This run uses the IHP SG13G2 PDK with a modified .lib file. The gates' delay, capacitance and power values were changed, so the results differ from those of the original IHP SG13G2. The other PDK files (.lef, .gds, wire RC) are unchanged.

File: src/rtl/sparse_mult_by_e_ctrl.sv
// rtl/sparse_mult_by_e_ctrl.sv - sparse multiply-by-E sequencer with GF(2) row accumulation and word packing.
// Optional macro SPARSE_MULT_BY_E_OVERRUN_ERR_EN adds o_error for entry-list overrun.
module sparse_mult_by_e_ctrl #(
  parameter int WIDTH       = 8,
  parameter int NUM_ENTRIES = 1024,
  parameter int COL_W       = 10,
  parameter int ROW_W       = 10
) (
  input  logic                           i_clock,
  input  logic                           i_reset,
  input  logic                           i_start,
  input  logic [ROW_W-1:0]               i_num_rows,
  output logic                           o_busy,
  output logic                           o_done,
  output logic                           o_entry_rd,
  output logic [$clog2(NUM_ENTRIES)-1:0] o_entry_addr,
  input  logic [COL_W-1:0]               i_entry_col,
  input  logic                           i_entry_last,
  output logic                           o_vec_rd,
  output logic [COL_W-1:0]               o_vec_addr,
  input  logic                           i_vec_bit,
`ifdef SPARSE_MULT_BY_E_OVERRUN_ERR_EN
  output logic                           o_error,
`endif
  output logic [WIDTH-1:0]               o_out_data,
  output logic                           o_out_valid,
  input  logic                           i_out_ready
);

  localparam int AW = $clog2(NUM_ENTRIES);
  localparam int BW = (WIDTH > 1) ? $clog2(WIDTH) : 1;

  typedef enum logic [2:0] {
    IDLE, ENTRY_RD, ENTRY_WAIT, VEC_RD, VEC_WAIT, OUT, DONE
  } state_t;

  state_t            state_q, state_d;
  logic [AW-1:0]     ptr_q, ptr_d;
  logic [AW-1:0]     entry_addr_q, entry_addr_d;
  logic [COL_W-1:0]  vec_addr_q, vec_addr_d;
  logic [ROW_W-1:0]  num_rows_q, num_rows_d;
  logic [ROW_W-1:0]  row_cnt_q, row_cnt_d;
  logic [BW-1:0]     bit_idx_q, bit_idx_d;
  logic              acc_q, acc_d;
  logic              last_q, last_d;
  logic [WIDTH-1:0]  pack_q, pack_d;
  logic              done_q;
`ifdef SPARSE_MULT_BY_E_OVERRUN_ERR_EN
  logic              err_q, err_d;
`endif

  logic              sentinel;
  logic [ROW_W-1:0]  row_next;
  logic              word_full;
  logic              finish;
  logic              finish_bit;

  assign sentinel  = &i_entry_col;
  assign row_next  = row_cnt_q + ROW_W'(1);
  assign word_full = (bit_idx_q == BW'(WIDTH-1));

  always_comb begin
    state_d      = state_q;
    ptr_d        = ptr_q;
    entry_addr_d = entry_addr_q;
    vec_addr_d   = vec_addr_q;
    num_rows_d   = num_rows_q;
    row_cnt_d    = row_cnt_q;
    bit_idx_d    = bit_idx_q;
    acc_d        = acc_q;
    last_d       = last_q;
    pack_d       = pack_q;
    finish       = 1'b0;
    finish_bit   = 1'b0;
`ifdef SPARSE_MULT_BY_E_OVERRUN_ERR_EN
    err_d        = err_q;
`endif

    case (state_q)
      IDLE: begin
        if (i_start) begin
          num_rows_d = i_num_rows;
          ptr_d      = '0;
          row_cnt_d  = '0;
          bit_idx_d  = '0;
          acc_d      = 1'b0;
          pack_d     = '0;
`ifdef SPARSE_MULT_BY_E_OVERRUN_ERR_EN
          err_d      = 1'b0;
`endif
          state_d    = (i_num_rows == '0) ? DONE : ENTRY_RD;
        end
      end
      ENTRY_RD: state_d = ENTRY_WAIT;
      ENTRY_WAIT: begin
        last_d = i_entry_last;
        ptr_d  = ptr_q + AW'(1);
        if (sentinel) begin
          finish = 1'b1;
        end else begin
          vec_addr_d = i_entry_col;
          state_d    = VEC_RD;
        end
`ifdef SPARSE_MULT_BY_E_OVERRUN_ERR_EN
        // Wrapping is only legal when this entry closes the final row.
        if (ptr_q == AW'(NUM_ENTRIES-1) &&
            !((sentinel || i_entry_last) && row_next == num_rows_q)) begin
          err_d   = 1'b1;
          finish  = 1'b0;
          state_d = DONE;
        end
`endif
      end
      VEC_RD: state_d = VEC_WAIT;
      VEC_WAIT: begin
        if (last_q) begin
          finish     = 1'b1;
          finish_bit = acc_q ^ i_vec_bit;
        end else begin
          acc_d   = acc_q ^ i_vec_bit;
          state_d = ENTRY_RD;
        end
      end
      OUT: begin
        if (i_out_ready) begin
          pack_d  = '0;
          state_d = (row_cnt_q == num_rows_q) ? DONE : ENTRY_RD;
        end
      end
      DONE: state_d = IDLE;
      default: state_d = IDLE;
    endcase

    if (finish) begin
      pack_d[bit_idx_q] = finish_bit;
      acc_d             = 1'b0;
      row_cnt_d         = row_next;
      bit_idx_d         = word_full ? '0 : bit_idx_q + BW'(1);
      state_d           = (word_full || row_next == num_rows_q) ? OUT : ENTRY_RD;
    end

    // Entry address is registered so it holds between strobes.
    if (state_d == ENTRY_RD) entry_addr_d = ptr_d;
  end

  always_ff @(posedge i_clock or posedge i_reset) begin
    if (i_reset) begin
      state_q      <= IDLE;
      ptr_q        <= '0;
      entry_addr_q <= '0;
      vec_addr_q   <= '0;
      num_rows_q   <= '0;
      row_cnt_q    <= '0;
      bit_idx_q    <= '0;
      acc_q        <= 1'b0;
      last_q       <= 1'b0;
      pack_q       <= '0;
      done_q       <= 1'b0;
`ifdef SPARSE_MULT_BY_E_OVERRUN_ERR_EN
      err_q        <= 1'b0;
`endif
    end else begin
      state_q      <= state_d;
      ptr_q        <= ptr_d;
      entry_addr_q <= entry_addr_d;
      vec_addr_q   <= vec_addr_d;
      num_rows_q   <= num_rows_d;
      row_cnt_q    <= row_cnt_d;
      bit_idx_q    <= bit_idx_d;
      acc_q        <= acc_d;
      last_q       <= last_d;
      pack_q       <= pack_d;
      done_q       <= (state_q == DONE);
`ifdef SPARSE_MULT_BY_E_OVERRUN_ERR_EN
      err_q        <= err_d;
`endif
    end
  end

  assign o_busy       = (state_q != IDLE);
  assign o_done       = done_q;
  assign o_entry_rd   = (state_q == ENTRY_RD);
  assign o_entry_addr = entry_addr_q;
  assign o_vec_rd     = (state_q == VEC_RD);
  assign o_vec_addr   = vec_addr_q;
  assign o_out_valid  = (state_q == OUT);
  assign o_out_data   = pack_q;
`ifdef SPARSE_MULT_BY_E_OVERRUN_ERR_EN
  assign o_error      = err_q;
`endif

endmodule
File: config.mk
export PLATFORM = ihp-sg13g2
export DESIGN_NAME = sparse_mult_by_e_ctrl
export DESIGN_NICKNAME = d
export VERILOG_FILES = /design/src/rtl/sparse_mult_by_e_ctrl.sv
export SDC_FILE = /design/constraint.sdc
export NUM_CORES = 1
export LEC_CHECK = 0
export BUFFER_PORTS_ARGS = -buffer_cell sg13g2_buf_2
export CORE_ASPECT_RATIO = 1.4
export CORE_MARGIN = 22
export CORE_UTILIZATION = 45
export DETAILED_ROUTE_END_ITERATION = 8
export GPL_ROUTABILITY_DRIVEN = 0
export HOLD_SLACK_MARGIN = 0.12
export LIB_FILES = /design/modified/sg13g2_stdcell_typ_1p20V_25C.lib
export MAX_ROUTING_LAYER = Metal4
export PLACE_DENSITY = 0.72
export SLEW_MARGIN = 20
export SYNTH_ARGS = -nofsm -noshare
export SYNTH_HDL_FRONTEND = slang
export SYNTH_SLANG_ARGS = --single-unit
File: constraint.sdc
create_clock -name i_clock -period 1.3 [get_ports i_clock]
set_clock_uncertainty 0.05 [all_clocks]
set_input_delay 0 -clock i_clock [delete_from_list [all_inputs] [get_ports i_clock]]
set_output_delay 0 -clock i_clock [all_outputs]
set_load 0.05 [all_outputs]
File: ihp-sg13g2_excerpts/config.mk
# From ihp-sg13g2/config.mk (excerpt)
# A value set with ?= is a default, which the design's own settings replace.
export DONT_USE_CELLS += \
sg13g2_lgcp_1 \
sg13g2_sighold \
sg13g2_slgcp_1 \
sg13g2_dfrbp_2
export MIN_ROUTING_LAYER    ?= Metal2
export MAX_ROUTING_LAYER    ?= Metal5
File: ihp-sg13g2_excerpts/tech.lef
# From ihp-sg13g2/lef/sg13g2_tech.lef (excerpt)
LAYER Metal2
  TYPE ROUTING ;
  DIRECTION VERTICAL ;
  PITCH 0.48 ;
  WIDTH 0.20 ;
END Metal2
LAYER Metal3
  TYPE ROUTING ;
  DIRECTION HORIZONTAL ;
  PITCH 0.42 ;
  WIDTH 0.20 ;
END Metal3
LAYER Metal4
  TYPE ROUTING ;
  DIRECTION VERTICAL ;
  PITCH 0.48 ;
  WIDTH 0.20 ;
END Metal4
LAYER Metal5
  TYPE ROUTING ;
  DIRECTION HORIZONTAL ;
  PITCH 0.42 ;
  WIDTH 0.20 ;
END Metal5
# From ihp-sg13g2/lef/sg13g2_stdcell.lef (excerpt)
SITE CoreSite
  CLASS CORE ;
  SIZE 0.48 BY 3.78 ;
END CoreSite
File: ihp-sg13g2_excerpts/setRC.tcl
# From ihp-sg13g2/setRC.tcl (excerpt)
# Resistance in kohm and capacitance in pF, per um of wire. Final timing uses extracted values instead.
set_layer_rc -layer Metal2 -resistance 2.53519E-03 -capacitance 1.69121E-04
set_layer_rc -layer Metal3 -resistance 1.54329E-03 -capacitance 1.82832E-04
set_layer_rc -layer Metal4 -resistance 6.31424E-04 -capacitance 1.66454E-04
set_layer_rc -layer Metal5 -resistance 6.84051E-04 -capacitance 8.57431E-05
set_wire_rc -signal -resistance 2.07259E-03 -capacitance 1.73072E-04
set_wire_rc -clock -resistance 2.48603E-03 -capacitance 1.44812E-04
File: ihp-sg13g2_excerpts/modified/cells.lib
/* modified .lib (not the original values) */
/* An excerpt, not the whole library; the values are the modified ones that the flow read. It holds,
   for a selection of cell families, the type with the most instances after synthesis of run 1. Some
   cells of the worst setup path after synthesis of run 1 are included. Delay tables are given for
   some arcs of that path, cut to the rows and columns near its slews and loads. Where several
   tables fit an arc's edges, the slowest sets its delay; tables that set no delay on this path are
   left out. Further tables are examples, with their first few index points only. Other cells,
   attributes and tables are omitted. */
/* /design/modified/sg13g2_stdcell_typ_1p20V_25C.lib (modified) */
library (sg13g2_stdcell_typ_1p20V_25C) {
  delay_model : table_lookup;
  capacitive_load_unit (1,pf);
  leakage_power_unit : "1pW";
  time_unit : "1ns";
  voltage_unit : "1V";
  nom_voltage : 1.2;
  power_lut_template (POWER_7x7ds1) {
    variable_1 : input_transition_time;
    variable_2 : total_output_net_capacitance;
  }
  lu_table_template (TIMING_DELAY_7x7ds1) {
    variable_1 : input_net_transition;
    variable_2 : total_output_net_capacitance;
  }
  power_lut_template (passive_POWER_7x1ds1) {
    variable_1 : input_transition_time;
  }
  cell (sg13g2_a21oi_1) {
    area : 9.072;
    cell_leakage_power : 87.0025;
    pin (Y) {
      direction : "output";
      function : "!((A1*A2)+B1)";
      timing () {
        related_pin : "A1";
        timing_sense : negative_unate;
        timing_type : combinational;
        cell_rise (TIMING_DELAY_7x7ds1) {
          index_1 ("0.0186, 0.0966");
          index_2 ("0.001, 0.0234");
          values ( \
            "0.0464411, 0.176916", \
            "0.0719213, 0.20905" \
          );
        }
      }
    }
    pin (A1) {
      direction : "input";
      capacitance : 0.00229058;
    }
    pin (A2) {
      direction : "input";
      capacitance : 0.00231761;
    }
    pin (B1) {
      direction : "input";
      capacitance : 0.0021875;
    }
  }
  cell (sg13g2_and2_1) {
    area : 9.072;
    cell_leakage_power : 127.977;
    pin (X) {
      direction : "output";
      function : "(A*B)";
    }
    pin (A) {
      direction : "input";
      capacitance : 0.00205947;
    }
    pin (B) {
      direction : "input";
      capacitance : 0.00205426;
    }
  }
  cell (sg13g2_and3_1) {
    area : 12.7008;
    pin (X) {
      direction : "output";
      function : "(A*B*C)";
      timing () {
        related_pin : "B";
        timing_sense : positive_unate;
        timing_type : combinational;
        cell_fall (TIMING_DELAY_7x7ds1) {
          index_1 ("0.0186, 0.0966, 0.174");
          index_2 ("0.001, 0.0234");
          values ( \
            "0.0663143, 0.124533", \
            "0.103523, 0.1628", \
            "0.128031, 0.189031" \
          );
        }
      }
    }
    pin (A) {
      direction : "input";
      capacitance : 0.00205393;
    }
    pin (B) {
      direction : "input";
      capacitance : 0.00203667;
    }
    pin (C) {
      direction : "input";
      capacitance : 0.00204321;
    }
  }
  cell (sg13g2_buf_1) {
    area : 7.2576;
    cell_leakage_power : 122.452;
    pin (X) {
      direction : "output";
      function : "A";
      timing () {
        related_pin : "A";
        timing_sense : positive_unate;
        timing_type : combinational;
        cell_rise (TIMING_DELAY_7x7ds1) {
          index_1 ("0.0186, 0.0966");
          index_2 ("0.0234, 0.039, 0.0648");
          values ( \
            "0.061117, 0.0842122, 0.122334", \
            "0.0790908, 0.102224, 0.140286" \
          );
        }
      }
    }
    pin (A) {
      direction : "input";
      capacitance : 0.00162964;
    }
  }
  cell (sg13g2_dfrbpq_1) {
    area : 48.9888;
    cell_leakage_power : 347.151;
    pin (Q) {
      direction : "output";
      function : "IQ";
      timing () {
        related_pin : "CLK";
        timing_sense : non_unate;
        timing_type : rising_edge;
        cell_rise (TIMING_DELAY_7x7ds1) {
          index_1 ("0.0186, 0.0966");
          index_2 ("0.001, 0.0234");
          values ( \
            "0.131302, 0.186107", \
            "0.162862, 0.21815" \
          );
        }
      }
    }
    pin (CLK) {
      direction : "input";
      capacitance : 0.0026035;
      internal_power () {
        rise_power (passive_POWER_7x1ds1) {
          index_1 ("0.0186, 0.0966, 0.174");
          values ( \
            "0.0146922, 0.0141785, 0.0142136" \
          );
        }
      }
    }
    pin (D) {
      direction : "input";
      capacitance : 0.00133444;
    }
    pin (RESET_B) {
      direction : "input";
      capacitance : 0.00478146;
    }
    ff (IQ,IQN) {
      clear : "RESET_B'";
      clocked_on : "CLK";
      next_state : "D";
    }
  }
  cell (sg13g2_inv_1) {
    area : 5.4432;
    cell_leakage_power : 39.692;
    pin (Y) {
      direction : "output";
      function : "!(A)";
      timing () {
        related_pin : "A";
        timing_sense : negative_unate;
        timing_type : combinational;
        cell_rise (TIMING_DELAY_7x7ds1) {
          index_1 ("0.0186, 0.0966");
          index_2 ("0.001, 0.0234, 0.039");
          values ( \
            "0.0166574, 0.0687665, 0.103791", \
            "0.0322651, 0.103177, 0.139597" \
          );
        }
      }
    }
    pin (A) {
      direction : "input";
      capacitance : 0.00272408;
    }
  }
  cell (sg13g2_mux2_1) {
    area : 18.144;
    cell_leakage_power : 145.34;
    pin (X) {
      direction : "output";
      function : "(!S*A0)+(S*A1)";
      timing () {
        related_pin : "S";
        timing_sense : negative_unate;
        timing_type : combinational;
        when : "(A0 * !A1)";
        cell_fall (TIMING_DELAY_7x7ds1) {
          index_1 ("0.0186, 0.0966");
          index_2 ("0.001, 0.0234");
          values ( \
            "0.110886, 0.163747", \
            "0.137594, 0.190398" \
          );
        }
      }
      internal_power () {
        related_pin : "S";
        rise_power (POWER_7x7ds1) {
          index_1 ("0.0186, 0.0966, 0.174");
          index_2 ("0.001, 0.0234, 0.039");
          values ( \
            "0.00798756, 0.00832249, 0.00834669", \
            "0.00790718, 0.00822512, 0.00827651", \
            "0.00787972, 0.00813536, 0.00818957" \
          );
        }
      }
    }
    pin (A0) {
      direction : "input";
      capacitance : 0.00222444;
    }
    pin (A1) {
      direction : "input";
      capacitance : 0.00230769;
    }
    pin (S) {
      direction : "input";
      capacitance : 0.00404025;
    }
  }
  cell (sg13g2_nand2_1) {
    area : 7.2576;
    cell_leakage_power : 83.683;
    pin (Y) {
      direction : "output";
      function : "!(A*B)";
    }
    pin (A) {
      direction : "input";
      capacitance : 0.00271277;
    }
    pin (B) {
      direction : "input";
      capacitance : 0.00279943;
    }
  }
  cell (sg13g2_nand3_1) {
    area : 9.072;
    pin (Y) {
      direction : "output";
      function : "!(A*B*C)";
      timing () {
        related_pin : "A";
        timing_sense : negative_unate;
        timing_type : combinational;
        cell_rise (TIMING_DELAY_7x7ds1) {
          index_1 ("0.0186, 0.0966");
          index_2 ("0.001, 0.0234");
          values ( \
            "0.0217758, 0.0759791", \
            "0.0419001, 0.112513" \
          );
        }
      }
    }
    pin (A) {
      direction : "input";
      capacitance : 0.00270698;
    }
    pin (B) {
      direction : "input";
      capacitance : 0.00282892;
    }
    pin (C) {
      direction : "input";
      capacitance : 0.00280042;
    }
  }
  cell (sg13g2_nor2_1) {
    area : 7.2576;
    cell_leakage_power : 87.8989;
    pin (Y) {
      direction : "output";
      function : "!(A+B)";
    }
    pin (A) {
      direction : "input";
      capacitance : 0.00304068;
    }
    pin (B) {
      direction : "input";
      capacitance : 0.00291906;
    }
  }
  cell (sg13g2_nor2b_1) {
    area : 9.072;
    pin (Y) {
      direction : "output";
      function : "!(A+!B_N)";
      timing () {
        related_pin : "B_N";
        timing_sense : positive_unate;
        timing_type : combinational;
        cell_rise (TIMING_DELAY_7x7ds1) {
          index_1 ("0.0186, 0.0966");
          index_2 ("0.001, 0.0234, 0.039, 0.0648");
          values ( \
            "0.0726095, 0.205231, 0.295924, 0.445776", \
            "0.106483, 0.239355, 0.330327, 0.48033" \
          );
        }
      }
    }
    pin (A) {
      direction : "input";
      capacitance : 0.00292348;
    }
    pin (B_N) {
      direction : "input";
      capacitance : 0.00226593;
    }
  }
  cell (sg13g2_o21ai_1) {
    area : 9.072;
    cell_leakage_power : 110.177;
    pin (Y) {
      direction : "output";
      function : "!((A1+A2)*B1)";
      timing () {
        related_pin : "A1";
        timing_sense : negative_unate;
        timing_type : combinational;
        cell_fall (TIMING_DELAY_7x7ds1) {
          index_1 ("0.0186, 0.0966");
          index_2 ("0.001, 0.0234, 0.039");
          values ( \
            "0.031513, 0.0961411, 0.140145", \
            "0.0497843, 0.120057, 0.16438" \
          );
        }
      }
      internal_power () {
        related_pin : "B1";
        rise_power (POWER_7x7ds1) {
          index_1 ("0.0186, 0.0966");
          index_2 ("0.001, 0.0234");
          values ( \
            "0.00167436, 0.0021821", \
            "0.00152273, 0.00194875" \
          );
        }
      }
    }
    pin (A1) {
      direction : "input";
      capacitance : 0.00350641;
    }
    pin (A2) {
      direction : "input";
      capacitance : 0.00347422;
    }
    pin (B1) {
      direction : "input";
      capacitance : 0.00333802;
    }
  }
  cell (sg13g2_or2_1) {
    area : 9.072;
    pin (X) {
      direction : "output";
      function : "(A+B)";
      timing () {
        related_pin : "B";
        timing_sense : positive_unate;
        timing_type : combinational;
        cell_rise (TIMING_DELAY_7x7ds1) {
          index_1 ("0.3294, 0.6408, 1.263");
          index_2 ("0.001, 0.0234, 0.039");
          values ( \
            "0.0728337, 0.11027, 0.133111", \
            "0.0942552, 0.135823, 0.158478", \
            "0.121182, 0.170078, 0.192747" \
          );
        }
      }
    }
    pin (A) {
      direction : "input";
      capacitance : 0.00241938;
    }
    pin (B) {
      direction : "input";
      capacitance : 0.00225118;
    }
  }
  cell (sg13g2_or4_1) {
    area : 14.5152;
    cell_leakage_power : 106.734;
    pin (X) {
      direction : "output";
      function : "(A+B+C+D)";
    }
    pin (A) {
      direction : "input";
      capacitance : 0.00253609;
    }
    pin (B) {
      direction : "input";
      capacitance : 0.00244721;
    }
    pin (C) {
      direction : "input";
      capacitance : 0.0024151;
    }
    pin (D) {
      direction : "input";
      capacitance : 0.00233464;
    }
  }
  cell (sg13g2_xor2_1) {
    area : 14.5152;
    cell_leakage_power : 105.346;
    pin (X) {
      direction : "output";
      function : "(A^B)";
      timing () {
        related_pin : "A";
        timing_sense : non_unate;
        timing_type : combinational;
        cell_rise (TIMING_DELAY_7x7ds1) {
          index_1 ("0.0186, 0.0966, 0.174");
          index_2 ("0.001, 0.0234");
          values ( \
            "0.0428701, 0.139187", \
            "0.0637579, 0.16335", \
            "0.0765405, 0.18369" \
          );
        }
      }
    }
    pin (A) {
      direction : "input";
      capacitance : 0.00540055;
    }
    pin (B) {
      direction : "input";
      capacitance : 0.00482747;
    }
  }
}
Results with the modified .lib:
* Word-level counts from Yosys, hierarchy flattened
Index checks and enable logic that the tools add are counted.
Word-level totals: register bits 67, input port bits 26, output and inout port bits 33, logic and storage cells 77
Operators by class: add/sub/neg operators 3, order comparisons 2, equal/unequal tests 12, muxes and demuxes 34, bitwise operators 2, reduce and logical (&&, ||, !) cells 13
Operators with widths (number):
- 10-bit 2-to-1 mux | 4
- 3-bit 2-to-1 mux | 12
- 8-bit 2-to-1 mux | 3
- 10-bit by 1-bit adder with 10-bit output (second input constant) | 2
- 10-bit equality test | 2
- 10-bit case mux with 2 select lines | 1
- 3-bit case mux with 6 select lines | 1
- 8-bit case mux with 2 select lines | 1
- 3-bit equality test (second input constant) | 4
- 10-bit zero test | 1
- 10-bit AND reduction | 1
- 8-bit bitwise mux | 1
- 1-bit 2-to-1 mux | 8
- 3-bit by 1-bit equality test with 1-bit output (second input constant) | 2
- 3-bit by 2-bit equality test with 1-bit output (second input constant) | 2
- 3-bit inequality test (second input constant) | 2
- 2-bit AND reduction | 3
- 3-bit nonzero test | 2
- 3-bit by 4-bit less-than comparator with 1-bit output (second input constant) | 1
- 1-bit case mux with 2 select lines | 2
- 2-bit nonzero test | 2
- 3-bit by 1-bit adder with 3-bit output (second input constant) | 1
- 1-bit demux with 3-bit select | 1
- 3-bit by 1-bit greater-or-equal comparator with 1-bit output (second input constant) | 1
- 6 further kinds | 6

* Longest topological paths before layout
Gate-level depths: netlist of run 1.
depth in word-level cells 6, gate-level depth with buffers 10, gate-level depth less buffers 7

* Worst setup path before layout of run 1
No wires, ideal clock.
path kind register to register, start reg state_q[0], end reg entry_addr_q[0], in the netlist o_entry_addr[0], setup time 101 ps, data arrival time 1167 ps, data required time 1149 ps, slack -18 ps, stages on the path, launching flop included 10, buffers on the path 2, path through dfrbpq_1 buf_1 nor2b_1 nor2b_1 or2_1 o21ai_1 and3_1 nand3_1 buf_4 mux2_1
On the way: longest elaborated chain between the ends 4
Ends and longest elaborated chain:
- start: declaration | line 37 | state_t state_q, state_d;
- start signal: assignment | line 163 | state_q <= state_d;
- 3-bit by 1-bit equality test with 1-bit output
- via o_entry_rd | line 15 | output logic o_entry_rd,
- 3-bit case mux with 6 select lines | line 79 | case (state_q)
- 3-bit 2-to-1 mux | line 134 | if (finish) begin
- 3-bit by 1-bit equality test with 1-bit output | line 143 | if (state_d == ENTRY_RD) entry_addr_d = ptr_d;
- end signal: assignment | line 165 | entry_addr_q <= entry_addr_d;
- end: declaration | line 39 | logic [AW-1:0] entry_addr_q, entry_addr_d;
The timed path passes the listed nets, and every way through them passes these cells. A chain may end at the register's enable or synchronous reset.

* Worst setup path after layout of run 1
start reg row_cnt_q[3], end reg entry_addr_q[3], in the netlist o_entry_addr[3]
On the way: longest elaborated chain between the ends 6
Ends and longest elaborated chain:
- start: declaration | line 42 | logic [ROW_W-1:0] row_cnt_q, row_cnt_d;
- start signal: assignment | line 168 | row_cnt_q <= row_cnt_d;
- 10-bit by 1-bit adder with 10-bit output / 10-bit equality test (equally long branches) | line 59, 127
- 10-bit equality test / 3-bit 2-to-1 mux (equally long branches) | line 139, 127
- 1-bit logical OR / 3-bit 2-to-1 mux (equally long branches) | line 139, 125
- 3-bit 2-to-1 mux / 3-bit case mux with 6 select lines (equally long branches) | line 139, 79
- 3-bit 2-to-1 mux (*) | line 134
- 3-bit by 1-bit equality test with 1-bit output (*) | line 143
Every way passes the cells marked *; elsewhere a longest branch is shown, timed or not.

* Use of the excerpt's cells after synthesis of run 1
Instances and area:
- dfrbpq_1 | number 67, area of all instances 3282.2 µm²
- o21ai_1 | number 38, area of all instances 344.7 µm²
- mux2_1 | number 35, area of all instances 635.0 µm²
- nand2_1 | number 35, area of all instances 254.0 µm²
- nor2_1 | number 26, area of all instances 188.7 µm²
- nand3_1 | number 18, area of all instances 163.3 µm²
- a21oi_1 | number 17, area of all instances 154.2 µm²
- inv_1 | number 15, area of all instances 81.6 µm²
- xor2_1 | number 10, area of all instances 145.2 µm²
- buf_1 | number 9, area of all instances 65.3 µm²
- and2_1 | number 6, area of all instances 54.4 µm²
- and3_1 | number 4, area of all instances 50.8 µm²
- or4_1 | number 2, area of all instances 29.0 µm²
- nor2b_1 | number 2, area of all instances 18.1 µm²
- or2_1 | number 2, area of all instances 18.1 µm²
- other types (21) | number 69, area of all instances 899.9 µm²
- all cells | number 355, area of all instances 6384.8 µm²

* Cell delays on the worst setup path before layout of run 1
No wires, ideal clock.
Launch: path kind register to register, launch clock arrival 0.0000 ns
Arc by arc:
- dfrbpq_1 | pins CLK -> Q, edge in and out rise -> rise, slew at the input 0.0000 ns, fanout 2, load 0.0046 pF, cell delay 0.1326 ns
- buf_1 | pins A -> X, edge in and out rise -> rise, slew at the input 0.0261 ns, fanout 10, load 0.0344 pF, cell delay 0.0792 ns
- nor2b_1 | pins B_N -> Y, edge in and out rise -> rise, slew at the input 0.0785 ns, fanout 3, load 0.0081 pF, cell delay 0.1408 ns
- nor2b_1 | pins B_N -> Y, edge in and out rise -> rise, slew at the input 0.0869 ns, fanout 2, load 0.0523 pF, cell delay 0.4034 ns
- or2_1 | pins B -> X, edge in and out rise -> rise, slew at the input 0.4444 ns, fanout 1, load 0.0036 pF, cell delay 0.0853 ns
- o21ai_1 | pins A1 -> Y, edge in and out rise -> fall, slew at the input 0.0215 ns, fanout 2, load 0.0047 pF, cell delay 0.0429 ns
- and3_1 | pins B -> X, edge in and out fall -> fall, slew at the input 0.0375 ns, fanout 1, load 0.0027 pF, cell delay 0.0797 ns
- nand3_1 | pins A -> Y, edge in and out fall -> rise, slew at the input 0.0222 ns, fanout 1, load 0.0028 pF, cell delay 0.0271 ns
- buf_4 | pins A -> X, edge in and out rise -> rise, slew at the input 0.0379 ns, fanout 10, load 0.0408 pF, cell delay 0.0603 ns
- mux2_1 | pins S -> X, edge in and out rise -> fall, slew at the input 0.0304 ns, fanout 1, load 0.0013 pF, cell delay 0.1158 ns
End of the path: data arrival time 1.1670 ns, data required time 1.1488 ns, slack -0.0181 ns

Results with the modified .lib:
==> results by group, run 1 <==
Die
  • Starting density of the core: 0.455
  • Die Y: about 180 um
  • Die Wd: roughly 140 um
  • Core area: approximately 14000 um2
  • # IOs: slightly below 60
  • Row count: 37
  • Tap Count: 0
  • Die footprint: between 20000 and 30000 um2

Timing
  • Final period util: 0.976
  • Final setup vio count: 0
  • Fmax: a little under 800 MHz
  • Number of max-fanout violations in the final report: 1
  • Max-slew violations: 0
  • Worst Tran Pin Value: ~0.23 ns
  • Worst relative slew slack: 0.908
  • Crit path time final: between 1 and 1.5 ns
  • Fin. Hold Viols: 0
  • Final Worst Setup Slack: ~0.03 ns

Logic synthesis
  • Flops & latches, synth: between 60 and 70
  • Sequential fraction of the synthesis area: 0.514
  • Post-Syn Area: approximately 6400 um2
  • Simple-gate share of the synthesized area: 0.190
  • Synth Area per Inst: between 15 and 20 um2
  • Post-synth top flop: dfrbpq_1
  • Largest family of logic cells by synthesized area: simple AND/OR/NAND/NOR gates
  • Multiplexer share of the synthesized area: 0.106
  • Synth warn: 1
  • Compound-Gate Fraction of Synth Area: 0.105
  • Xor and xnor area share after synthesis: 0.0318
  • Syn nets: between 300 and 400
  • Distinct cells, synth: 36
  • Mapped Cells: between 300 and 400

Detailed routing
  • Detail Route Antenna Nets: 0
  • Detailed Routing Iterations Pass 1: 4
  • Drt drc: 0
  • 1st-iter DRT viols: roughly 180
  • Vias: 3073
  • Vias per cell: about 6
  • Detailed Route WL: between 10000 and 15000 um
  • Routed length per instance: 25.1 um

Placed design
  • Hpwl dp: approximately 9600 um
  • I/O Buffers: 58
  • Dpl ws: 0.0507 ns

Critical path
  • CP Capture Type: flop
  • Crit path DAT: 1.24 ns
  • Cells on worst reg2reg path: 11
  • RR Startpoint: row_cnt_q[3]
  • Kind of critical path: flop to flop
  • Worst flop-to-flop path endpoint: o_entry_addr[3]
  • Worst Path Required: between 1 and 1.5 ns
  • Crit path launch type: flop
  • Reg-to-reg slack, setup: between 0.03 and 0.04 ns
  • CP max FO: 7

CTS
  • CTS tree: done
  • Clock tree buffer depth: 2
  • Worst skew pair latency: around 0.12 ns
  • # H-tree levels: 4
  • Clk slew on worst S/H paths: 0.01 ns
  • Root Buffer: buf_8
  • Sink Count: 67
  • Inserted Clock Buffers: 17

GRT
  • Global-route wire length before repair: 20600 um
  • GRT Total Usage: 0.0960
  • Initial antenna violation count: 0
  • Largest net degree at the start of global routing: 17
  • GRT overflow: 0
  • Vias in the first global route: ~3100

Finish
  • Total Nets Final: 530
  • Diode count: 0
  • Final Util: 0.611
  • Area grow syn2layout: 34.3%
  • Share of layout cells above drive strength 1: 0.214

Power and ir drop
  • Max VDD drop: between 15 and 20 mV
  • PD cells: 1250 nW/um2
  • P_leak: approximately 450 nW

Worst hold path
  • Hold Crit Start: i_entry_col[2]
  • Worst min path class: input port to flop
  • Worst hold endpoint: o_vec_addr[2]
  • Worst Hold Path Cells: 4

Outcome
  • Status: complete, but fails checks
  • Failing checks: fanout limit

Run
  • Max cap viols: 0
per-layer routing:
layer   GRT usage  wire length (um)
Metal4    0.00495               637
Metal5          -                 0
Metal3     0.0907              4770
Metal2      0.194              7490
layout make-up:
cell class | count | area (um2)
clock buffers | 30 | 938
fillers | 699 | 5460
inverters | 15 | 81.6
multi-input cells | 253 | 2790
flip-flops and latches | 67 | 3280
repair buffers | 150 | 1490
kinds of logic after synthesis:
group           count (synthesis)
compound gates                 68
xor+xnor                       14
buf+inv                        35
flops                          67
mux                            37
simple gates                  134
sequential cells by signal, summed over array words and instances (netlist names):
| register | flops |
|---|---|
| last_q | 1 |
| num_rows_q | 10 |
| state_q | 3 |
| ptr_q | 10 |
| o_vec_addr | 10 |
| row_cnt_q | 10 |
| acc_q | 1 |
| o_entry_addr | 10 |
| o_out_data | 8 |
| o_done | 1 |
| bit_idx_q | 3 |
cells in the final DEF (no fill, tap or decap), types with 10 or more instances in the layout:
| master | netlist | routed |
|---|---|---|
| dfrbpq_1 | 67 | 67 |
| buf_2 | 4 | 64 |
| buf_1 | 9 | 55 |
| o21ai_1 | 38 | 38 |
| mux2_1 | 35 | 35 |
| nand2_1 | 35 | 34 |
| dlygate4sd3_1 | 0 | 31 |
| nor2_1 | 26 | 23 |
| nand3_1 | 18 | 18 |
| a21oi_1 | 17 | 17 |
| buf_16 | 1 | 16 |
| inv_1 | 15 | 15 |
| buf_4 | 3 | 13 |
| nand2b_1 | 10 | 10 |
| xor2_1 | 10 | 10 |
power breakdown:
part / internal, mW / switching, mW
logic: 1.31 / 1.38
clock network: 2.34 / 0.623
registers: 4.75 / 0.268
worst max-delay path, stage by stage, from the launching register on:
cell and delay, ns:
dfrbpq_1 0.15, nand2_1 0.09, nor4_2 0.15, buf_2 0.06
mux2_2 0.14, nor3_2 0.10, nand4_1 0.12, buf_1 0.05
nand3_1 0.03, buf_1 0.04, buf_2 0.06, mux2_1 0.13
worst max-delay path by stage:
stage	cells past startpoint	startpoint	endpoint
6_report	11	row_cnt_q[3]	o_entry_addr[3]
5_1_grt	11	row_cnt_q[3]	o_entry_addr[4]
4_1_cts	9	row_cnt_q[7]	o_entry_addr[8]
3_5_place_dp	10	row_cnt_q[1]	o_entry_addr[4]
3_3_place_gp	10	row_cnt_q[0]	o_entry_addr[9]
2_1_floorplan	9	row_cnt_q[1]	o_entry_addr[0]
Yosys cell counts, types with 6 or more instances:
library cell,n,area share
a21o_1,6,0.012
a21oi_1,17,0.024
and2_1,6,0.0085
buf_1,9,0.010
dfrbpq_1,67,0.51
inv_1,15,0.013
mux2_1,35,0.099
nand2_1,35,0.040
nand2b_1,10,0.014
nand3_1,18,0.026
nand4_1,7,0.012
nor2_1,26,0.030
nor3_1,8,0.011
o21ai_1,38,0.054
xor2_1,10,0.023
metrics by stage:
| step | instance area [um2] | std cells | total power [mW] | TNS [ns] | hold slack (ns) |
|---|---|---|---|---|---|
| final | 8570 | 515 | 10.7 | 0 | 0.150 |
| after global routing | 8570 | 515 | 11.0 | -0.172 | 0.138 |
| after CTS | 8460 | 504 | 10.6 | 0 | 0.134 |
| after detailed placement | 7020 | 443 | 7.46 | 0 | 0.0601 |
| after global placement | 7020 | 443 | 7.40 | 0 | 0.0573 |
| after floorplan | 6390 | 355 | 6.84 | 0 | 0.0228 |
repair_timing:
item,4_1_cts,5_1_grt
resized for setup,0,5
setup buffers,0,11
endpoints found under the hold margin,35,0
hold buffers,31,0
pin swaps,1,9
endpoints found under the setup margin,8,18
Power figures use the tool's default switching activity.
==> run 2: changes to the inputs <==
--- a/config.mk
+++ b/config.mk
@@ -5,6 +5,7 @@
 export SDC_FILE = /design/constraint.sdc
 export NUM_CORES = 1
 export LEC_CHECK = 0
+export ABC_AREA = 1
 export BUFFER_PORTS_ARGS = -buffer_cell sg13g2_buf_2
 export CORE_ASPECT_RATIO = 1.4
 export CORE_MARGIN = 22
@@ -14,7 +15,8 @@
 export HOLD_SLACK_MARGIN = 0.12
 export LIB_FILES = /design/modified/sg13g2_stdcell_typ_1p20V_25C.lib
 export MAX_ROUTING_LAYER = Metal4
-export PLACE_DENSITY = 0.72
+export PLACE_DENSITY = 0.73
+export RECOVER_POWER = 100
 export SLEW_MARGIN = 20
 export SYNTH_ARGS = -nofsm -noshare
 export SYNTH_HDL_FRONTEND = slang
==> constraint.sdc (replaced) <==
create_clock -name i_clock -period 1.3 [get_ports i_clock]
set_clock_uncertainty 0.05 [all_clocks]
set_input_delay 0 -clock i_clock [delete_from_list [all_inputs] [get_ports i_clock]]
set_output_delay 0 -clock i_clock [all_outputs]
set_load 0.005 [all_outputs]
Results with the modified .lib:
==> results by group, run 2 <==
Logic synthesis
  • Area share of the largest cell type after synthesis: 0.539 (was 0.514)
  • Synth Area per Inst: 16.3 um2 (was 18.0 um2)
  • Syn nets: 400 (was 381)
  • Distinct cells, synth: 28 (was 36)
  • Sequential fraction of the synthesis area: 0.539 (was 0.514)
  • Post-synth top flop: dfrbpq_1 (unchanged)
  • Post-synth top cells: nand2_1 (75), dfrbpq_1 (67), inv_1 (48) (was dfrbpq_1 (67), o21ai_1 (38), mux2_1 (35), nand2_1 (35), nor2_1 (26))
  • Mapped Cells: 374 (was 355)
  • Synth warn: 1 (unchanged)
  • Flops & latches, synth: 67 (unchanged)
  • Most common cell in the netlist: nand2_1 (was dfrbpq_1)
  • Top area cells in the synthesized netlist: dfrbpq_1 (54%), nand2_1 (8.9%), nand3_1 (5.7%) (was dfrbpq_1 (51%), mux2_1 (9.9%), o21ai_1 (5.4%))
  • Area leader, netlist: dfrbpq_1 (unchanged)
  • Post-Syn Area: 6090 um2 (was 6380 um2)

Critical path
  • Slowest stage delay, CP: 0.17 ns (was 0.15 ns)
  • Cells on worst reg2reg path: 12 (was 11)
  • Kind of critical path: flop to flop (unchanged)
  • Critical path's slowest cell: dfrbpq_1 (unchanged)
  • Critical path, cell by cell: nand3_1, or2_1, xor2_1, or3_1, or2_1, or2_1, o21ai_1, nand2_2, nand2_2, buf_1, nand2_1, nand2_1 (was nand2_1, nor4_2, buf_2, mux2_2, nor3_2, nand4_1, buf_1, nand3_1, buf_1, buf_2, mux2_1)
  • Worst Path Required: 1.29 ns (was 1.27 ns)
  • Crit path DAT: 1.18 ns (was 1.24 ns)
  • Crit path launch type: flop (unchanged)
  • CP Capture Type: flop (unchanged)
  • Critical Path Most Common Cell: or2_1
  • CP max FO: 6 (was 7)

GRT
  • Metal3 GRT Util: 0.0838 (was 0.0907)
  • Initial antenna violation count: 0 (unchanged)
  • Metal2 Usage GRT: 0.210 (was 0.194)
  • Grt peak-use layer: Metal2 (unchanged)
  • Global-route wire length before repair: 19400 um (was 20600 um)
  • Metal4 usage: 0 (was 0.00495)
  • Largest net degree at the start of global routing: 17 (unchanged)
  • GRT Total Usage: 0.0966 (was 0.0960)
  • Vias in the first global route: 2895 (was 3139)
  • GRT overflow: 0 (unchanged)

Finish
  • Leading cell types in the layout, fill and taps excluded: nand2_1 (77), dfrbpq_1 (67), buf_1 (52), inv_1 (51), nand3_1 (38) (was dfrbpq_1 (67), buf_2 (64), buf_1 (55), o21ai_1 (38), mux2_1 (35))
  • Post-Layout Cell Count: 508 (was 515)
  • Fillers: 697 (was 699)
  • Area grow syn2layout: 27.1% (was 34.3%)
  • Share of layout cells above drive strength 1: 0.142 (was 0.214)
  • Commonest non-fill, non-tap cell in the layout: nand2_1 (was dfrbpq_1)
  • FF/Latch Area: 3280 um2 (unchanged)
  • Total Nets Final: 523 (was 530)
  • Final Util: 0.581 (was 0.611)
  • Diode count: 0 (unchanged)
  • Area of the multi-input gates: 2450 um2 (was 2790 um2)

Placed design
  • Hpwl dp: 9240 um (was 9550 um)
  • Dpl cells: 446 (was 443)
  • I/O Buffers: 58 (unchanged)
  • Dpl ws: 0.124 ns (was 0.0507 ns)

Timing
  • Fmax: 843 MHz (was 788 MHz)
  • Max-slew violations: 0 (unchanged)
  • Worst relative slew slack: 0.923 (was 0.908)
  • Crit path time final: 1.19 ns (was 1.27 ns)
  • Final period util: 0.912 (was 0.976)
  • Final Worst Setup Slack: 0.114 ns (was 0.0307 ns)
  • RSZ-0062 raised after global routing: false
  • Fin. Hold Viols: 0 (unchanged)
  • Number of max-fanout violations in the final report: 1 (unchanged)
  • Worst Tran Pin Value: 0.193 ns (was 0.230 ns)
  • Final setup TNS: 0 ns (unchanged)
  • Final setup vio count: 0 (unchanged)

Power and ir drop
  • P_leak: 444 nW (was 451 nW)
  • Power Total: 8.65 mW (was 10.7 mW)
  • Max VDD drop: 15.3 mV (was 18.7 mV)
  • PD cells: 1120 nW/um2 (was 1250 nW/um2)

Detailed routing
  • Drt drc: 0 (unchanged)
  • Detailed Routing Iterations Pass 1: 4 (unchanged)
  • Vias: 2961 (was 3073)
  • Detailed Route WL: 12600 um (was 12900 um)
  • WL Metal2: 7820 um (was 7490 um)
  • Detail Route Antenna Nets: 0 (unchanged)
  • Vias per cell: 5.83 (was 5.97)
  • Metal4 routed WL: 565 um (was 637 um)
  • Routed length per instance: 24.8 um (was 25.1 um)
  • DR WL Metal3: 4220 um (was 4770 um)
  • 1st-iter DRT viols: 163 (was 178)

CTS
  • CTS tree: done (unchanged)
  • Root Buffer: buf_4 (was buf_8)
  • Worst skew pair latency: 0.14 ns (was 0.12 ns)
  • Inserted Clock Buffers: 17 (unchanged)
  • Clock tree buffer depth: 2 (unchanged)
  • Clk slew on worst S/H paths: 0.01 ns (about the same)
  • Post-CTS setup buffers: 0 (unchanged)
  • Sink Count: 67 (unchanged)
  • # H-tree levels: 4 (unchanged)

Worst hold path
  • Worst min path class: input port to flop (unchanged)
  • Worst Hold Path Cells: 5 (was 4)

Die
  • Tap Count: 0 (unchanged)
  • Core area: 13300 um2 (was 14000 um2)
  • Die footprint: 25900 um2 (was 26800 um2)
  • Die Wd: 142 um (was 145 um)
  • Die Y: 182 um (was 185 um)
  • Row count: 36 (was 37)
  • # IOs: 59 (unchanged)
  • Starting density of the core: 0.457 (was 0.455)

Outcome
  • Failing checks: fanout limit (unchanged)
  • Status: complete, but fails checks (unchanged)

Run
  • Max cap viols: 0 (unchanged)
run 2: changes by cell type after synthesis, moves of 6 or more:
| cell | delta |
|---|---|
| mux2_1 | -18 |
| nand2_1 | +40 |
| nand3_1 | +20 |
| xor2_1 | -9 |
| xnor2_1 | +12 |
| nor2_1 | -17 |
| and2_1 | -6 |
| inv_1 | +33 |
| a21oi_1 | -11 |
| nand2_2 | +10 |
run 2: cells by family (layout without fill, tap and decap cells):
logic type	Yosys count	count (layout)	synth area share
AOI/OAI and AO/OA	45	45	0.0693
xor gates and xnor gates	17	17	0.0405
buffers and inverters	60	194	0.0589
DFF	67	67	0.539
muxes	17	17	0.0506
and+or+nand+nor	168	168	0.242
run 2: worst max-delay path: cells and delay by family, from the launching register on:
kind	cells	cell delay, ns
xor+xnor	1	0.07
simple gates	9	0.64
flops	1	0.17
buf+inv	1	0.07
compound gates	1	0.08
run 2: what timing repair did:
action	CTS	global route
setup endpoints to repair	0	0
endpoints found under the hold margin	29	1
hold buffers	31	1
gates resized for setup	0	0
run 2: through the flow:
| step | hold slack [ns] | area [um2] |
|---|---|---|
| floorplan | 0.0258 | 6090 |
| global placement | 0.0728 | 6710 |
| detailed placement | 0.0710 | 6710 |
| CTS | 0.120 | 7800 |
| global route | 0.129 | 7750 |
| finish | 0.130 | 7750 |
run 2: final cells by class:
cell class                 instances  share of cell area
timing repair buffer             111               0.148
clock buffer                      30              0.0750
sequential                        67               0.424
multi-input combinational        247               0.316
inverter                          53              0.0377
run 2: where the power goes:
group	internal, mW	switching (mW)	total [mW]
clock	1.37	0.536	1.91
sequential	4.72	0.202	4.92
combinational	0.911	0.911	1.82
run 2: layer usage:
metal   vias up  part of all wire
Metal5        -                 0
Metal3       77              0.33
Metal2     1345              0.62
Metal1     1539                 -
Metal4        0             0.045
run 2: final timing paths:
path                          startpoint              end  slack, ns
setup / recovery            row_cnt_q[0]  o_entry_addr[2]       0.11
hold / removal                 i_vec_bit    o_out_data[3]       0.13
setup reg to reg            row_cnt_q[0]  o_entry_addr[2]       0.11
hold reg to reg            o_vec_addr[3]    o_vec_addr[3]       0.18
max in group asynchronous        i_reset     row_cnt_q[1]       0.60
min in group asynchronous        i_reset    o_vec_addr[8]       0.24
==> run 3: changes to the inputs <==
--- a/config.mk
+++ b/config.mk
@@ -15,7 +15,7 @@
 export HOLD_SLACK_MARGIN = 0.12
 export LIB_FILES = /design/modified/sg13g2_stdcell_typ_1p20V_25C.lib
 export MAX_ROUTING_LAYER = Metal4
-export PLACE_DENSITY = 0.73
+export PLACE_DENSITY = 0.7
 export RECOVER_POWER = 100
 export SLEW_MARGIN = 20
 export SYNTH_ARGS = -nofsm -noshare
==> constraint.sdc (replaced) <==
create_clock -name i_clock -period 1.5 [get_ports i_clock]
set_clock_uncertainty 0.05 [all_clocks]
set_input_delay 0 -clock i_clock [delete_from_list [all_inputs] [get_ports i_clock]]
set_output_delay 0 -clock i_clock [all_outputs]
set_load 0.005 [all_outputs]
Results with the modified .lib:
==> results by group, run 3 (same netlist as run 2, synthesis figures left out) <==
Die
  • Tap Count: 0 (unchanged)
  • Row count: 36 (unchanged)
  • Die Y: 182 um (unchanged)
  • Die Wd: 142 um (unchanged)
  • Starting density of the core: 0.457 (unchanged)
  • # IOs: 59 (unchanged)
  • Die footprint: 25900 um2 (unchanged)
  • Core area: 13300 um2 (unchanged)

Timing
  • Final period util: 0.889 (was 0.912)
  • Final Worst Setup Slack: 0.166 ns (was 0.114 ns)
  • Fmax: 750 MHz (was 843 MHz)
  • Max-slew violations: 0 (unchanged)
  • Number of max-fanout violations in the final report: 1 (unchanged)
  • Final setup TNS: 0 ns (unchanged)
  • Hold slack: 0.133 ns (was 0.130 ns)
  • RSZ-0062 raised after global routing: false (unchanged)
  • Fin. Hold Viols: 0 (unchanged)
  • Final setup vio count: 0 (unchanged)
  • Worst relative slew slack: 0.896 (was 0.923)
  • Crit path time final: 1.33 ns (was 1.19 ns)
  • Worst Tran Pin Value: 0.261 ns (was 0.193 ns)

Finish
  • Area grow syn2layout: 25.0% (was 27.1%)
  • Post-Layout Cell Count: 500 (was 508)
  • Fillers: 725 (was 697)
  • Share of layout cells above drive strength 1: 0.134 (was 0.142)
  • Diode count: 0 (unchanged)
  • Commonest non-fill, non-tap cell in the layout: nand2_1 (unchanged)
  • Leading cell types in the layout, fill and taps excluded: nand2_1 (80), dfrbpq_1 (67), inv_1 (50), buf_1 (50), nand3_1 (38) (was nand2_1 (77), dfrbpq_1 (67), buf_1 (52), inv_1 (51), nand3_1 (38))
  • Final Util: 0.572 (was 0.581)
  • Total Nets Final: 515 (was 523)
  • Post-route cell area: 7620 um2 (was 7750 um2)

Detailed routing
  • Vias per cell: 5.72 (was 5.83)
  • Drt drc: 0 (unchanged)
  • Detailed Route WL: 12200 um (was 12600 um)
  • Routed length per instance: 24.4 um (was 24.8 um)
  • Detail Route Antenna Nets: 0 (unchanged)
  • Detailed Routing Iterations Pass 1: 4 (unchanged)
  • 1st-iter DRT viols: 195 (was 163)
  • Vias: 2858 (was 2961)

Placed design
  • Hpwl dp: 9210 um (was 9240 um)
  • Dpl ws: 0.198 ns (was 0.124 ns)
  • Dpl cells: 443 (was 446)
  • Placed instance area: 6690 um2 (was 6710 um2)
  • I/O Buffers: 58 (unchanged)

Critical path
  • Worst flop-to-flop path endpoint: o_entry_addr[9] (was o_entry_addr[2])
  • CP Capture Type: flop (unchanged)
  • Reg-to-reg slack, setup: 0.17 ns (was 0.11 ns)
  • Crit path launch type: flop (unchanged)
  • CP max FO: 8 (was 6)
  • Cells on worst reg2reg path: 12 (unchanged)
  • Kind of critical path: flop to flop (unchanged)
  • RR Startpoint: row_cnt_q[0] (unchanged)
  • Crit path DAT: 1.33 ns (was 1.18 ns)
  • Worst Path Required: 1.50 ns (was 1.29 ns)

Run
  • Max cap viols: 0 (unchanged)

CTS
  • Root Buffer: buf_4 (unchanged)
  • CTS Hold Bufs: 27 (was 31)
  • CTS tree: done (unchanged)
  • Sink Count: 67 (unchanged)
  • # H-tree levels: 4 (unchanged)
  • Clock tree buffer depth: 2 (unchanged)
  • Inserted Clock Buffers: 17 (unchanged)
  • PostCTS Resize Cnt: 0 (unchanged)
  • Clk slew on worst S/H paths: 0.01 ns (about the same)
  • Worst skew pair latency: 0.15 ns (was 0.14 ns)
  • Post-CTS setup buffers: 0 (unchanged)

GRT
  • Global-route wire length before repair: 19000 um (was 19400 um)
  • Initial antenna violation count: 0 (unchanged)
  • GRT Total Usage: 0.0944 (was 0.0966)
  • Vias in the first global route: 2826 (was 2895)
  • GRT overflow: 0 (unchanged)
  • Largest net degree at the start of global routing: 17 (unchanged)

Worst hold path
  • Worst min path class: input port to flop (unchanged)
  • Worst Hold Path Cells: 4 (was 5)
  • Hold Crit Start: i_num_rows[8] (was i_vec_bit)
  • Worst hold endpoint: num_rows_q[8] (was o_out_data[3])

Power and ir drop
  • Power Total: 7.40 mW (was 8.65 mW)
  • PD cells: 972 nW/um2 (was 1120 nW/um2)
  • Max VDD drop: 20.5 mV (was 15.3 mV)
  • P_leak: 445 nW (was 444 nW)

Outcome
  • Failing checks: fanout limit (unchanged)
  • Status: complete, but fails checks (unchanged)
## run 3: cell count changes in the layout (fill, tap and decap cells not counted), moves of 2 or more
cell and change:
dlygate4sd3_1 -5, buf_1 -2, nand2_2 -3, nand2_1 +3
## run 3: worst max-delay path by stage
stage	startpoint	slack, ns	endpoint
after global routing	state_q[2]	0.04	o_entry_addr[4]
after global placement	row_cnt_q[0]	0.30	o_entry_addr[4]
after floorplan	i_reset	0.41	acc_q
after detailed placement	state_q[2]	0.20	o_entry_addr[6]
after CTS	state_q[2]	0.19	o_entry_addr[9]
final	row_cnt_q[0]	0.17	o_entry_addr[9]
## run 3: area by class of cell
cell class / instances / area [um2] / share of cell area
flip-flops and latches: 67 / 3280 / 0.431
inverters: 53 / 294 / 0.0386
multi-input cells: 247 / 2420 / 0.318
repair buffers: 103 / 1040 / 0.136
clock buffers: 30 / 581 / 0.0762
## run 3: critical path, stage by stage (launching register included)
cell and delay (ns):
dfrbpq_1 0.18, nand3_1 0.17, or2_1 0.09, xor2_1 0.07, or3_1 0.07, or2_1 0.06
or2_1 0.06, o21ai_1 0.06, nand2_1 0.17, nand2_1 0.11, buf_1 0.08, nand2_1 0.04
nand2_1 0.03
## run 3: metal layers
metal	routed length (um)	track usage
Metal5	0	-
Metal4	300	0
Metal3	4140	0.0812
Metal2	7760	0.206
## run 3: report_power, final
part           switching, mW  internal (mW)
registers              0.174           4.09
clock network          0.469           1.19
logic                  0.757          0.728
